File: config.mk
export PLATFORM = ihp-sg13g2
export DESIGN_NAME = axi_lite_master
export DESIGN_NICKNAME = d
export VERILOG_FILES = /design/src/rtl/axi_lite_pkg.sv /design/src/rtl/axi_lite_master.sv
export SDC_FILE = /design/constraint.sdc
export NUM_CORES = 1
export LEC_CHECK = 0
export BUFFER_PORTS_ARGS = -buffer_cell sg13g2_buf_2
export CORE_MARGIN = 17
export CORE_UTILIZATION = 30
export CTS_CLUSTER_DIAMETER = 40
export CTS_CLUSTER_SIZE = 4
export DETAILED_ROUTE_END_ITERATION = 6
export GPL_TIMING_DRIVEN = 0
export REMOVE_ABC_BUFFERS = 1
export SLEW_MARGIN = 10
export SYNTH_ARGS = -nofsm -noshare
export SYNTH_HDL_FRONTEND = slang
export SYNTH_SLANG_ARGS = --single-unit
File: constraint.sdc
create_clock -name clk -period 3.7 [get_ports clk]
set_clock_uncertainty 0.1 [all_clocks]
set_input_delay 0.555 -clock clk [delete_from_list [all_inputs] [get_ports clk]]
set_output_delay 0.555 -clock clk [all_outputs]
set_load 0.005 [all_outputs]
File: src/rtl/axi_lite_pkg.sv
// Shared AXI-Lite widths, response codes and master FSM state encoding.
package axi_lite_pkg;

   localparam int AXI_ADDR_W = 32;
   localparam int AXI_DATA_W = 32;
   localparam int AXI_STRB_W = AXI_DATA_W / 8;

   typedef enum logic [1:0] {
      RESP_OKAY   = 2'b00,
      RESP_EXOKAY = 2'b01,
      RESP_SLVERR = 2'b10,
      RESP_DECERR = 2'b11
   } resp_e;

   typedef enum logic [2:0] {
      ST_IDLE,
      ST_WR_AW,
      ST_WR_B,
      ST_RD_AR,
      ST_RD_R,
      ST_RSP
   } state_e;

endpackage

File: src/rtl/axi_lite_master.sv
// Single-outstanding AXI-Lite master: one command in, one response out.
// Define AXI_LITE_MASTER_TIMEOUT_EN to abort B/R waits after TIMEOUT_CYC cycles.
module axi_lite_master
   import axi_lite_pkg::*;
#(
   parameter int TIMEOUT_CYC = 256
) (
   input  logic        clk,
   input  logic        rst_n,
   input  logic        cmd_valid,
   output logic        cmd_ready,
   input  logic        cmd_write,
   input  logic [31:0] cmd_addr,
   input  logic [31:0] cmd_wdata,
   input  logic [3:0]  cmd_wstrb,
   output logic        rsp_valid,
   input  logic        rsp_ready,
   output logic [31:0] rsp_rdata,
   output logic [1:0]  rsp_resp,
   output logic        rsp_timeout,
   output logic [31:0] awaddr,
   output logic        awvalid,
   input  logic        awready,
   output logic [31:0] wdata,
   output logic [3:0]  wstrb,
   output logic        wvalid,
   input  logic        wready,
   input  logic [1:0]  bresp,
   input  logic        bvalid,
   output logic        bready,
   output logic [31:0] araddr,
   output logic        arvalid,
   input  logic        arready,
   input  logic [31:0] rdata,
   input  logic [1:0]  rresp,
   input  logic        rvalid,
   output logic        rready
);

`ifdef AXI_LITE_MASTER_TIMEOUT_EN
   localparam bit TMO_EN = 1'b1;
`else
   localparam bit TMO_EN = 1'b0;
`endif

   localparam int TMO_W = $clog2(TIMEOUT_CYC) + 1;

   state_e           state;
   logic [TMO_W-1:0] tmo_cnt;
   logic             rsp_tmo_q;
   logic             aw_pend;
   logic             w_pend;
   logic             tmo_hit;

   // A channel stays pending until its own handshake; AW and W retire independently.
   assign aw_pend     = awvalid && !awready;
   assign w_pend      = wvalid && !wready;
   assign tmo_hit     = TMO_EN && (tmo_cnt == TMO_W'(TIMEOUT_CYC - 1));
   assign rsp_timeout = TMO_EN ? rsp_tmo_q : 1'b0;

   always_ff @(posedge clk or negedge rst_n) begin
      if (!rst_n) begin
         state     <= ST_IDLE;
         cmd_ready <= 1'b0;
         awvalid   <= 1'b0;
         wvalid    <= 1'b0;
         bready    <= 1'b0;
         arvalid   <= 1'b0;
         rready    <= 1'b0;
         awaddr    <= '0;
         wdata     <= '0;
         wstrb     <= '0;
         araddr    <= '0;
         rsp_valid <= 1'b0;
         rsp_rdata <= '0;
         rsp_resp  <= '0;
         rsp_tmo_q <= 1'b0;
         tmo_cnt   <= '0;
      end else begin
         case (state)
            ST_IDLE: begin
               cmd_ready <= 1'b1;
               if (cmd_valid && cmd_ready) begin
                  cmd_ready <= 1'b0;
                  if (cmd_write) begin
                     awaddr  <= cmd_addr;
                     wdata   <= cmd_wdata;
                     wstrb   <= cmd_wstrb;
                     awvalid <= 1'b1;
                     wvalid  <= 1'b1;
                     state   <= ST_WR_AW;
                  end else begin
                     araddr  <= cmd_addr;
                     arvalid <= 1'b1;
                     state   <= ST_RD_AR;
                  end
               end
            end
            ST_WR_AW: begin
               awvalid <= aw_pend;
               wvalid  <= w_pend;
               if (!aw_pend && !w_pend) begin
                  bready <= 1'b1;
                  state  <= ST_WR_B;
               end
            end
            ST_WR_B: begin
               if (bvalid && bready) begin
                  bready    <= 1'b0;
                  rsp_valid <= 1'b1;
                  rsp_resp  <= bresp;
                  rsp_rdata <= '0;
                  rsp_tmo_q <= 1'b0;
                  tmo_cnt   <= '0;
                  state     <= ST_RSP;
               end else if (tmo_hit) begin
                  bready    <= 1'b0;
                  rsp_valid <= 1'b1;
                  rsp_resp  <= RESP_SLVERR;
                  rsp_rdata <= '0;
                  rsp_tmo_q <= 1'b1;
                  tmo_cnt   <= '0;
                  state     <= ST_RSP;
               end else begin
                  tmo_cnt <= tmo_cnt + 1'b1;
               end
            end
            ST_RD_AR: begin
               if (arready) begin
                  arvalid <= 1'b0;
                  rready  <= 1'b1;
                  state   <= ST_RD_R;
               end
            end
            ST_RD_R: begin
               if (rvalid && rready) begin
                  rready    <= 1'b0;
                  rsp_valid <= 1'b1;
                  rsp_resp  <= rresp;
                  rsp_rdata <= rdata;
                  rsp_tmo_q <= 1'b0;
                  tmo_cnt   <= '0;
                  state     <= ST_RSP;
               end else if (tmo_hit) begin
                  rready    <= 1'b0;
                  rsp_valid <= 1'b1;
                  rsp_resp  <= RESP_SLVERR;
                  rsp_rdata <= '0;
                  rsp_tmo_q <= 1'b1;
                  tmo_cnt   <= '0;
                  state     <= ST_RSP;
               end else begin
                  tmo_cnt <= tmo_cnt + 1'b1;
               end
            end
            ST_RSP: begin
               if (rsp_ready) begin
                  rsp_valid <= 1'b0;
                  cmd_ready <= 1'b1;
                  state     <= ST_IDLE;
               end
            end
            default: state <= ST_IDLE;
         endcase
      end
   end

endmodule

==> results_dict.tcl, run 1 <==
set metrics [dict create \
    crit_slowest_cell "buf_1" \
    io_buffer_count 254 \
    vdd.ir_drop.worst_mv 3.57 \
    initial_core_util_pct 30.4 \
    setup.worst_path.end "wdata[23]$_DFFE_PN0P_" \
    post_cts_resized 0 \
    path_max_fanout 8 \
    grt_pass1_wl_um 37000 \
    cp.buffers_inverters 5 \
    insertion_delay_ns 0.36 \
    violations "max-fanout violations" \
    seq_area_frac_synth_pct 67.1 \
    netlist_instances 431 \
    p_per_area_nw_per_um2 452 \
    cts.sinks 144 \
    cp-end-kind "flop" \
    cp_num_cells 9 \
    pin_count 256 \
    htree_levels 5 \
    core-area_um2 34600 \
    outcome "complete, but fails checks" \
    path_class "flop to flop" \
    grt_overflow 0 \
    worst_ep_arrival_time_ns 1.98 \
    worst_pin_slew_ns 0.295 \
    drive_gt1_share_pct 39.3 \
    max_stage_delay_ns 0.27 \
    clock-root-buffer "buf_8" \
    wirelength_um 25600 \
    r2r_slack_ns 1.87 \
    path_delay_family "buffers and inverters" \
    startpoint_type "flop" \
    cts_inserted_buffers 49 \
    stdcell_count 788 \
    crit_required_ns 3.85 \
    nets 888 \
    postLayoutSetupSlackWorst_ns 1.87 \
    post_cts.repair.setup_buffers 0 \
    synth_area_um2 10500 \
    dpl_worst_slack_ns 1.59 \
    routedWlPerCell_um 32.5 \
    cap_violations 0 \
    timing.fmax_ghz 0.545 \
    metal2Wirelength_um 11900 \
    die_x_um 221 \
    ant_nets 0 \
    hold_viol 0 \
    r2r_end "wdata[23]$_DFFE_PN0P_" \
    critPathLaunch "state[0]$_DFFE_PN0P_" \
    cts_hold_buf 0 \
    yosysTopAreaCell "dfrbpq_1" \
    fp-row-count 49 \
    period_needed_ns 1.83 \
    crit_chain "buf_1 > or2_2 > nor3_1 > nand2_1 > buf_1 > buf_1 > buf_1 > buf_1 > mux2_1" \
    grt.total_usage_pct 6.86 \
    power_leakage_nw 1370 \
    fanout_violations 1 \
    antenna_found_initial 0 \
    rsz0062_at_grt "false" \
    maxSlewHeadroom_pct 88.2 \
    cts_tree "done" \
    dr.first_iter.drc_count 173 \
    crit_path_frequent_cell "buf_1" \
    min_path_type "flop to flop" \
    grt_max_degree 17 \
    maxSlewViolCount 0 \
    dp.cells 723 \
    dieArea_um2 48900 \
    wl_metal3_um 13700 \
    insertedDiodeCount 0 \
    ff2ff_path_depth 9 \
    metal4RoutedLength_um 69 \
    grt_pass1_vias 4992 \
    nWellTaps 0 \
    reg2reg_from "state[0]$_DFFE_PN0P_" \
    die_h_um 221 \
    area_delta_synth_final_pct 38.7 \
    viasPerCell 5.48 \
    firstDrtPassIters 4 \
    yosysWarnings 1 \
    synth_top_area_share_pct 67.1 \
    clockBufferDepth 3 \
    netlist_top_cells_area "dfrbpq_1, mux2_1, o21ai_1, nand2_1, inv_1" \
    clk_pin_slew_ns 0.03 \
    syn_avg_cell_area_um2 24.4 \
    drc 0 \
    place_hpwl_um 19900 \
    vias 4316 \
    routabilityCongestion 0.594 \
    setup_viol 0 \
    ys_ff_latch 144 \
    synth.distinct_cells 27 \
    finalCritPeriodShare_pct 49.6 \
]
==> power by group <==
| group | total, mW | internal, mW | switching [mW] |
|---|---|---|---|
| clock | 1.87 | 1.30 | 0.571 |
| sequential | 3.34 | 3.11 | 0.229 |
| combinational | 1.38 | 0.818 | 0.567 |
| total | 6.59 | 5.22 | 1.37 |
==> layout make-up <==
class	instances	area, um2
fillers	2038	20000
flip-flops and latches	144	7050
multi-input cells	225	2970
repair buffers	313	2730
clock buffers	49	1500
inverters	40	218
clock inverters	16	87.1
tie cells	1	7.26
==> worst reg2reg max path: cells and delay by family, from the launching register on <==
kind,cells,stage delay [ns]
buf+inv,5,0.99
flops,1,0.17
mux,1,0.22
simple gates,3,0.25
==> cell families (layout without fill, tap and decap cells) <==
family                 Yosys count  in the layout  synth area share, %
multiplexers                   105            105                 18.2
flip-flops                     144            144                 67.1
AO/OA/AOI/OAI                   54             54                 4.90
AND/OR/NAND/NOR                 66             66                 5.20
buffers and inverters           61            418                 4.51
other                            1              1               0.0691
==> synth_stat cells <==
cell type	instances
buf_4	6
dfrbpq_1	144
nand2b_1	6
or2_2	1
buf_2	6
a221oi_1	1
nand2_2	1
nand3b_1	1
tielo	1
mux2_2	3
a21o_1	3
nor3_1	2
a21oi_1	8
nor2_1	5
nand2_1	38
nand3_1	4
and2_1	3
mux2_1	102
o21ai_1	37
a22oi_1	5
nor2_2	1
and3_1	1
nor2b_1	2
buf_8	3
buf_1	6
inv_1	40
nor4_2	1
==> routing by layer <==
metal | vias to the layer above | track usage [%] | part of all wire, %
Metal1 | 2290 | - | -
Metal2 | 2008 | 14.3 | 46
Metal3 | 18 | 13.2 | 53
Metal4 | 0 | 0 | 0.27
Metal5 | - | 0 | 0
==> registers in the layout (all words and copies together), names as in the netlist, 2 cells and up <==
register,count
araddr,32
awaddr,32
rsp_rdata,32
rsp_resp,2
state,3
wdata,32
wstrb,4
==> per-stage QoR <==
| stage | util (%) | hold WS [ns] | total power, mW | TNS (ns) | instance area (um2) |
|---|---|---|---|---|---|
| 5_1_grt | 42.1 | 0.120 | 6.89 | 0 | 14600 |
| 4_1_cts | 42.1 | 0.195 | 6.65 | 0 | 14600 |
| 3_3_place_gp | 36.3 | 0.186 | 4.79 | -2.91 | 12600 |
| 2_1_floorplan | - | 0.184 | 3.97 | 0 | 10300 |
| 6_report | 42.1 | 0.194 | 6.59 | 0 | 14600 |
| 3_5_place_dp | 37.5 | 0.193 | 4.75 | 0 | 13000 |
==> worst min path at each step <==
| stage | from | slack (ns) | to | cells past startpoint |
|---|---|---|---|---|
| global route | rdata[1] | 0.12 | rsp_rdata[1]$_DFFE_PN0P_ | 3 |
| CTS | rsp_rdata[24]$_DFFE_PN0P_ | 0.19 | rsp_rdata[24]$_DFFE_PN0P_ | 2 |
| detailed placement | rsp_rdata[24]$_DFFE_PN0P_ | 0.19 | rsp_rdata[24]$_DFFE_PN0P_ | 2 |
| floorplan | rsp_rdata[0]$_DFFE_PN0P_ | 0.18 | rsp_rdata[0]$_DFFE_PN0P_ | 2 |
| finish | rsp_rdata[24]$_DFFE_PN0P_ | 0.19 | rsp_rdata[24]$_DFFE_PN0P_ | 2 |
| global placement | rsp_rdata[27]$_DFFE_PN0P_ | 0.19 | rsp_rdata[27]$_DFFE_PN0P_ | 2 |
==> layout by cell type (no fill, tap or decap), types with 3 or more instances in the layout <==
| master | netlist | final |
|---|---|---|
| nand3_1 | 4 | 4 |
| a22oi_1 | 5 | 5 |
| mux2_2 | 3 | 3 |
| buf_2 | 6 | 254 |
| mux2_1 | 102 | 102 |
| a21o_1 | 3 | 3 |
| inv_1 | 40 | 56 |
| buf_8 | 3 | 33 |
| dfrbpq_1 | 144 | 144 |
| buf_16 | 0 | 16 |
| nand2b_1 | 6 | 6 |
| buf_1 | 6 | 59 |
| o21ai_1 | 37 | 37 |
| and2_1 | 3 | 3 |
| a21oi_1 | 8 | 8 |
| nand2_1 | 38 | 38 |
| nor2_1 | 5 | 5 |
No activity file was read; power rests on OpenSTA's default activity.
==> inputs of run 2 (changes only) <==
==> constraint.sdc (replaced) <==
create_clock -name clk -period 1.8 [get_ports clk]
set_clock_uncertainty 0.1 [all_clocks]
set_input_delay 0.27 -clock clk [delete_from_list [all_inputs] [get_ports clk]]
set_output_delay 0.27 -clock clk [all_outputs]
set_load 0.005 [all_outputs]
==> run 2 against run 1 <==
- the run still ends with max-fanout violations unresolved
- worst setup slack worse by 1.7 ns
- maximum frequency increased by 15%
- critical path depth is 1 lower
- utilization up 4.9 points
- sequential power increased by 110%
- first-iteration DRC count is 52% higher
- largest power group unchanged
- final area up 12%
==> results_dict.tcl, run 2 (synthesis gave the netlist of run 1 again) <==
set metrics [dict create \
    cap_violations 0 \
    path_class "flop to flop" \
    insertion_delay_ns 0.36 \
    mostFrequentLayoutCell "buf_2" \
    p_per_area_nw_per_um2 849 \
    hold_path_depth 2 \
    clockBufferDepth 3 \
    area_delta_synth_final_pct 54.8 \
    r2r_slack_ns 0.20 \
    seqCellArea_um2 7050 \
    crit_slowest_cell "buf_1" \
    viasPerCell 5.53 \
    ant_nets 0 \
    dr.first_iter.drc_count 263 \
    cts_tree "done" \
    grt.total_usage_pct 7.86 \
    rsz0062_at_grt "false" \
    holdWs_ns 0.0132 \
    grt_max_degree 17 \
    io_buffer_count 254 \
    insertedDiodeCount 0 \
    power_leakage_nw 1310 \
    cts_inserted_buffers 49 \
    final_cell_area_um2 16300 \
    place_hpwl_um 19900 \
    outcome "complete, but fails checks" \
    stdcell_count 890 \
    postLayoutSetupSlackWorst_ns 0.199 \
    multiInputGateArea_um2 2970 \
    grt_overflow 0 \
    hold_end "wdata[26]$_DFFE_PN0P_" \
    cp-end-kind "flop" \
    routabilityCongestion 0.594 \
    routedWlPerCell_um 33.2 \
    initial_core_util_pct 30.4 \
    cp_num_cells 8 \
    max_stage_delay_ns 0.22 \
    dieArea_um2 48900 \
    die_h_um 221 \
    grt_pass1_vias 5457 \
    mostFrequentLayoutCells "buf_2, dfrbpq_1, dlygate4sd3_1, mux2_1, inv_1" \
    ff2ff_path_depth 8 \
    timing.fmax_ghz 0.624 \
    pin_count 256 \
    cp.buffers_inverters 4 \
    path_delay_family "buffers and inverters" \
    r2r_end "awaddr[13]$_DFFE_PN0P_" \
    core-area_um2 34600 \
    vdd.ir_drop.worst_mv 7.07 \
    placed_area_um2 13000 \
    fillers 1870 \
    fp-row-count 49 \
    critPathLaunch "state[0]$_DFFE_PN0P_" \
    finalCritPeriodShare_pct 89.0 \
    antenna_found_initial 0 \
    utilization_pct 47.0 \
    dpl_worst_slack_ns -0.108 \
    path_max_fanout 8 \
    clk_pin_slew_ns 0.03 \
    maxSlewHeadroom_pct 88.1 \
    min_path_type "primary input to flop" \
    dp.cells 723 \
    vias 4926 \
    drive_gt1_share_pct 35.6 \
    reg2reg_from "state[0]$_DFFE_PN0P_" \
    cts.sinks 144 \
    worst_ep_arrival_time_ns 1.77 \
    die_x_um 221 \
    nets 990 \
    firstDrtPassIters 4 \
    violations "max-fanout violations" \
    htree_levels 5 \
    maxSlewViolCount 0 \
    crit_required_ns 1.97 \
    startpoint_type "flop" \
    hold_viol 0 \
    setup_viol 0 \
    worst_pin_slew_ns 0.298 \
    drc 0 \
    hp-start "cmd_wdata[26]" \
    crit_path_frequent_cell "buf_1" \
    nWellTaps 0 \
    fanout_violations 1 \
    crit_chain "buf_1 > or2_2 > nor3_1 > nand2_1 > buf_2 > buf_1 > buf_1 > mux2_1" \
    grt_pass1_wl_um 42500 \
    clock-root-buffer "buf_8" \
    period_needed_ns 1.60 \
    wirelength_um 29500 \
]
[run 2: repair_timing]
action | in CTS | in global routing
hold endpoints to repair | 128 | 5
setup buffers | 0 | 0
resized for setup | 6 | 1
hold buffers | 99 | 4
pin swaps | 0 | 0
endpoints found under the setup margin | 24 | 24
[run 2: cell type report]
cell class              instances  share of cell area, %
inverters                      40                   1.34
flip-flops and latches        144                   43.4
clock buffers                  49                   9.25
clock inverters                16                  0.536
repair buffers                415                   27.2
tie cells                       1                 0.0446
multi-input cells             225                   18.3
[run 2: worst register-to-register path, delay by kind of cell, from the launching register on]
family	cells	stage delay [ns]
muxes	1	0.18
and+or+nand+nor	3	0.38
DFF	1	0.17
buffers and inverters	4	0.68
[run 2: report_power, final]
group	total, mW	internal (mW)	switching [mW]
clock network	3.84	2.66	1.18
registers	6.90	6.39	0.510
logic	3.07	1.81	1.26
[run 2: worst max path at each step]
| stage | to | slack [ns] |
|---|---|---|
| 2_1_floorplan | awaddr[0]$_DFFE_PN0P_ | -0.81 |
| 3_3_place_gp | awaddr[14]$_DFFE_PN0P_ | -1.76 |
| 3_5_place_dp | wdata[30]$_DFFE_PN0P_ | -0.11 |
| 4_1_cts | wdata[26]$_DFFE_PN0P_ | 0.04 |
| 5_1_grt | araddr[5]$_DFFE_PN0P_ | 0.08 |
| 6_report | awaddr[13]$_DFFE_PN0P_ | 0.20 |
[run 2: stage by stage]
| stage | TNS [ns] | power, mW |
|---|---|---|
| global placement | -245.51 | 9.85 |
| detailed placement | -2.26 | 9.76 |
| global route | 0 | 14.4 |
| CTS | 0 | 13.8 |
| floorplan | -64.93 | 8.15 |
| finish | 0 | 13.8 |
[run 2: layer usage]
| metal | vias up | GRT usage (%) | routed length, um |
|---|---|---|---|
| Metal1 | 2488 | - | - |
| Metal2 | 2369 | 18.2 | 14800 |
| Metal3 | 69 | 13.7 | 14200 |
| Metal4 | 0 | 0 | 453 |
| Metal5 | - | 0 | 0 |
==> inputs of run 3 (changes only) <==
--- a/config.mk
+++ b/config.mk
@@ -7,13 +7,14 @@
 export LEC_CHECK = 0
 export BUFFER_PORTS_ARGS = -buffer_cell sg13g2_buf_2
 export CORE_MARGIN = 17
-export CORE_UTILIZATION = 30
+export CORE_UTILIZATION = 40
 export CTS_CLUSTER_DIAMETER = 40
 export CTS_CLUSTER_SIZE = 4
 export DETAILED_ROUTE_END_ITERATION = 6
 export GPL_TIMING_DRIVEN = 0
+export PLACE_DENSITY = 0.69
 export REMOVE_ABC_BUFFERS = 1
-export SLEW_MARGIN = 10
+export SLEW_MARGIN = 25
 export SYNTH_ARGS = -nofsm -noshare
 export SYNTH_HDL_FRONTEND = slang
 export SYNTH_SLANG_ARGS = --single-unit
==> run 3 against run 2 <==
- utilization rose by 16 points
- the flow still finishes with violations (max-fanout violations)
- worst setup slack got worse by 0.092 ns
- via count rose by 1.5%
==> results_dict.tcl, run 3 (synthesis gave the netlist of run 1 again) <==
set metrics [dict create \
    dp.cells 724 \
    grt.total_usage_pct 9.64 \
    clk_pin_slew_ns 0.03 \
    mostFrequentLayoutCell "buf_2" \
    r2r_slack_ns 0.11 \
    die_x_um 196 \
    path_max_fanout 8 \
    viasPerCell 5.61 \
    drc 0 \
    outcome "complete, but fails checks" \
    top_layer_used "Metal4" \
    grt_pass1_vias 5364 \
    rsz0062_at_grt "false" \
    core-area_um2 25700 \
    hold_path_depth 3 \
    grt_overflow 0 \
    worst_pin_slew_ns 0.256 \
    dieArea_um2 38400 \
    tns_ns 0 \
    power_leakage_nw 753 \
    maxSlewHeadroom_pct 89.8 \
    vias 4999 \
    area_delta_synth_final_pct 54.8 \
    post_cts.repair.setup_buffers 0 \
    cap_violations 0 \
    ff2ff_path_depth 9 \
    mostFrequentLayoutCells "buf_2, dfrbpq_1, mux2_1, dlygate4sd3_1, inv_1" \
    final_cell_area_um2 16300 \
    die_h_um 196 \
    grt_max_degree 17 \
    vdd.ir_drop.worst_mv 11.2 \
    finalCritPeriodShare_pct 94.1 \
    reg2reg_from "state[1]$_DFFE_PN0P_" \
    metal4RoutedLength_um 700 \
    worst_ep_arrival_time_ns 1.84 \
    grt_pass1_wl_um 41900 \
    hp-start "arready" \
    stdcell_count 891 \
    routedWlPerCell_um 31.6 \
    dr.first_iter.drc_count 294 \
    fillers 1184 \
    wl_metal3_um 11500 \
    fp-row-count 42 \
    crit_required_ns 1.95 \
    routabilityCongestion 0.595 \
    seqCellArea_um2 7050 \
    min_path_type "primary input to flop" \
    cts_tree "done" \
    fanout_violations 1 \
    insertedDiodeCount 0 \
    timing.fmax_ghz 0.590 \
    clockBufferDepth 3 \
    antenna_found_initial 0 \
    p_per_area_nw_per_um2 848 \
    setup_viol 0 \
    maxSlewViolCount 0 \
    htree_levels 5 \
    drive_gt1_share_pct 35.5 \
    cp-end-kind "flop" \
    violations "max-fanout violations" \
    hold_end "rready$_DFFE_PN0P_" \
    pin_count 256 \
    nets 991 \
    r2r_end "wdata[29]$_DFFE_PN0P_" \
    place_hpwl_um 19400 \
    firstDrtPassIters 4 \
    cts.sinks 144 \
    path_class "flop to flop" \
    metal2Wirelength_um 16000 \
    insertion_delay_ns 0.37 \
    multiInputGateArea_um2 2970 \
    cts_inserted_buffers 49 \
    io_buffer_count 254 \
    placed_area_um2 13000 \
    hold_viol 0 \
    startpoint_type "flop" \
    nWellTaps 0 \
    initial_core_util_pct 40.9 \
    ant_nets 0 \
    wirelength_um 28100 \
    clock-root-buffer "buf_8" \
    utilization_pct 63.3 \
    period_needed_ns 1.69 \
]
## run 3: cell types whose count changed in the layout (fill, tap and decap cells not counted)
cell and change:
dlygate4sd3_1 -1, buf_1 +3, buf_4 +1, buf_2 -2
## run 3: cell type report
| cell class | instances | area share, % |
|---|---|---|
| clock inverter | 16 | 0.535 |
| clock buffer | 49 | 9.25 |
| inverter | 40 | 1.34 |
| sequential | 144 | 43.4 |
| tie | 1 | 0.0446 |
| timing repair buffer | 416 | 27.2 |
| multi-input combinational | 225 | 18.3 |
## run 3: repair_timing
action                     4_1_cts  5_1_grt
cloned                           0        0
resized for setup                3        4
hold buffers                   100        2
setup endpoints to repair        8       24
hold endpoints to repair       127        3
## run 3: metal layers
layer | vias to the layer above | GRT usage (%)
Metal4 | 0 | 0.299
Metal2 | 2404 | 25.7
Metal3 | 111 | 13.9
Metal5 | - | 0
Metal1 | 2484 | -
## run 3: how the worst max path moves through the flow
stage | from | end | slack (ns)
after floorplan | state[0]$_DFFE_PN0P_ | awaddr[0]$_DFFE_PN0P_ | -0.81
after global placement | state[0]$_DFFE_PN0P_ | wdata[28]$_DFFE_PN0P_ | -1.59
after detailed placement | state[1]$_DFFE_PN0P_ | wdata[0]$_DFFE_PN0P_ | -0.13
after CTS | state[1]$_DFFE_PN0P_ | araddr[1]$_DFFE_PN0P_ | 0.02
after global routing | state[1]$_DFFE_PN0P_ | wdata[0]$_DFFE_PN0P_ | 0.001
final | state[1]$_DFFE_PN0P_ | wdata[29]$_DFFE_PN0P_ | 0.11
## run 3: worst max-delay path, stage by stage (launching register included)
cell      delay, ns
dfrbpq_1       0.17
buf_1          0.14
or2_2          0.18
nor3_1         0.13
nand2_1        0.11
buf_2          0.16
buf_2          0.16
buf_1          0.16
buf_4          0.14
mux2_1         0.14
## run 3: per-stage QoR
stage	worst slack [ns]	total power, mW	hold slack, ns
2_1_floorplan	-0.811	8.15	0.184
3_3_place_gp	-1.59	9.79	0.186
3_5_place_dp	-0.130	9.78	0.190
4_1_cts	0.0220	13.8	0.00116
5_1_grt	0.00115	14.3	0.0220
6_report	0.106	13.8	0.0130
## run 3: where the power goes
group	internal [mW]	total, mW	switching, mW
sequential	6.39	6.92	0.531
clock	2.66	3.83	1.17
combinational	1.80	3.04	1.24
total	10.9	13.8	2.94
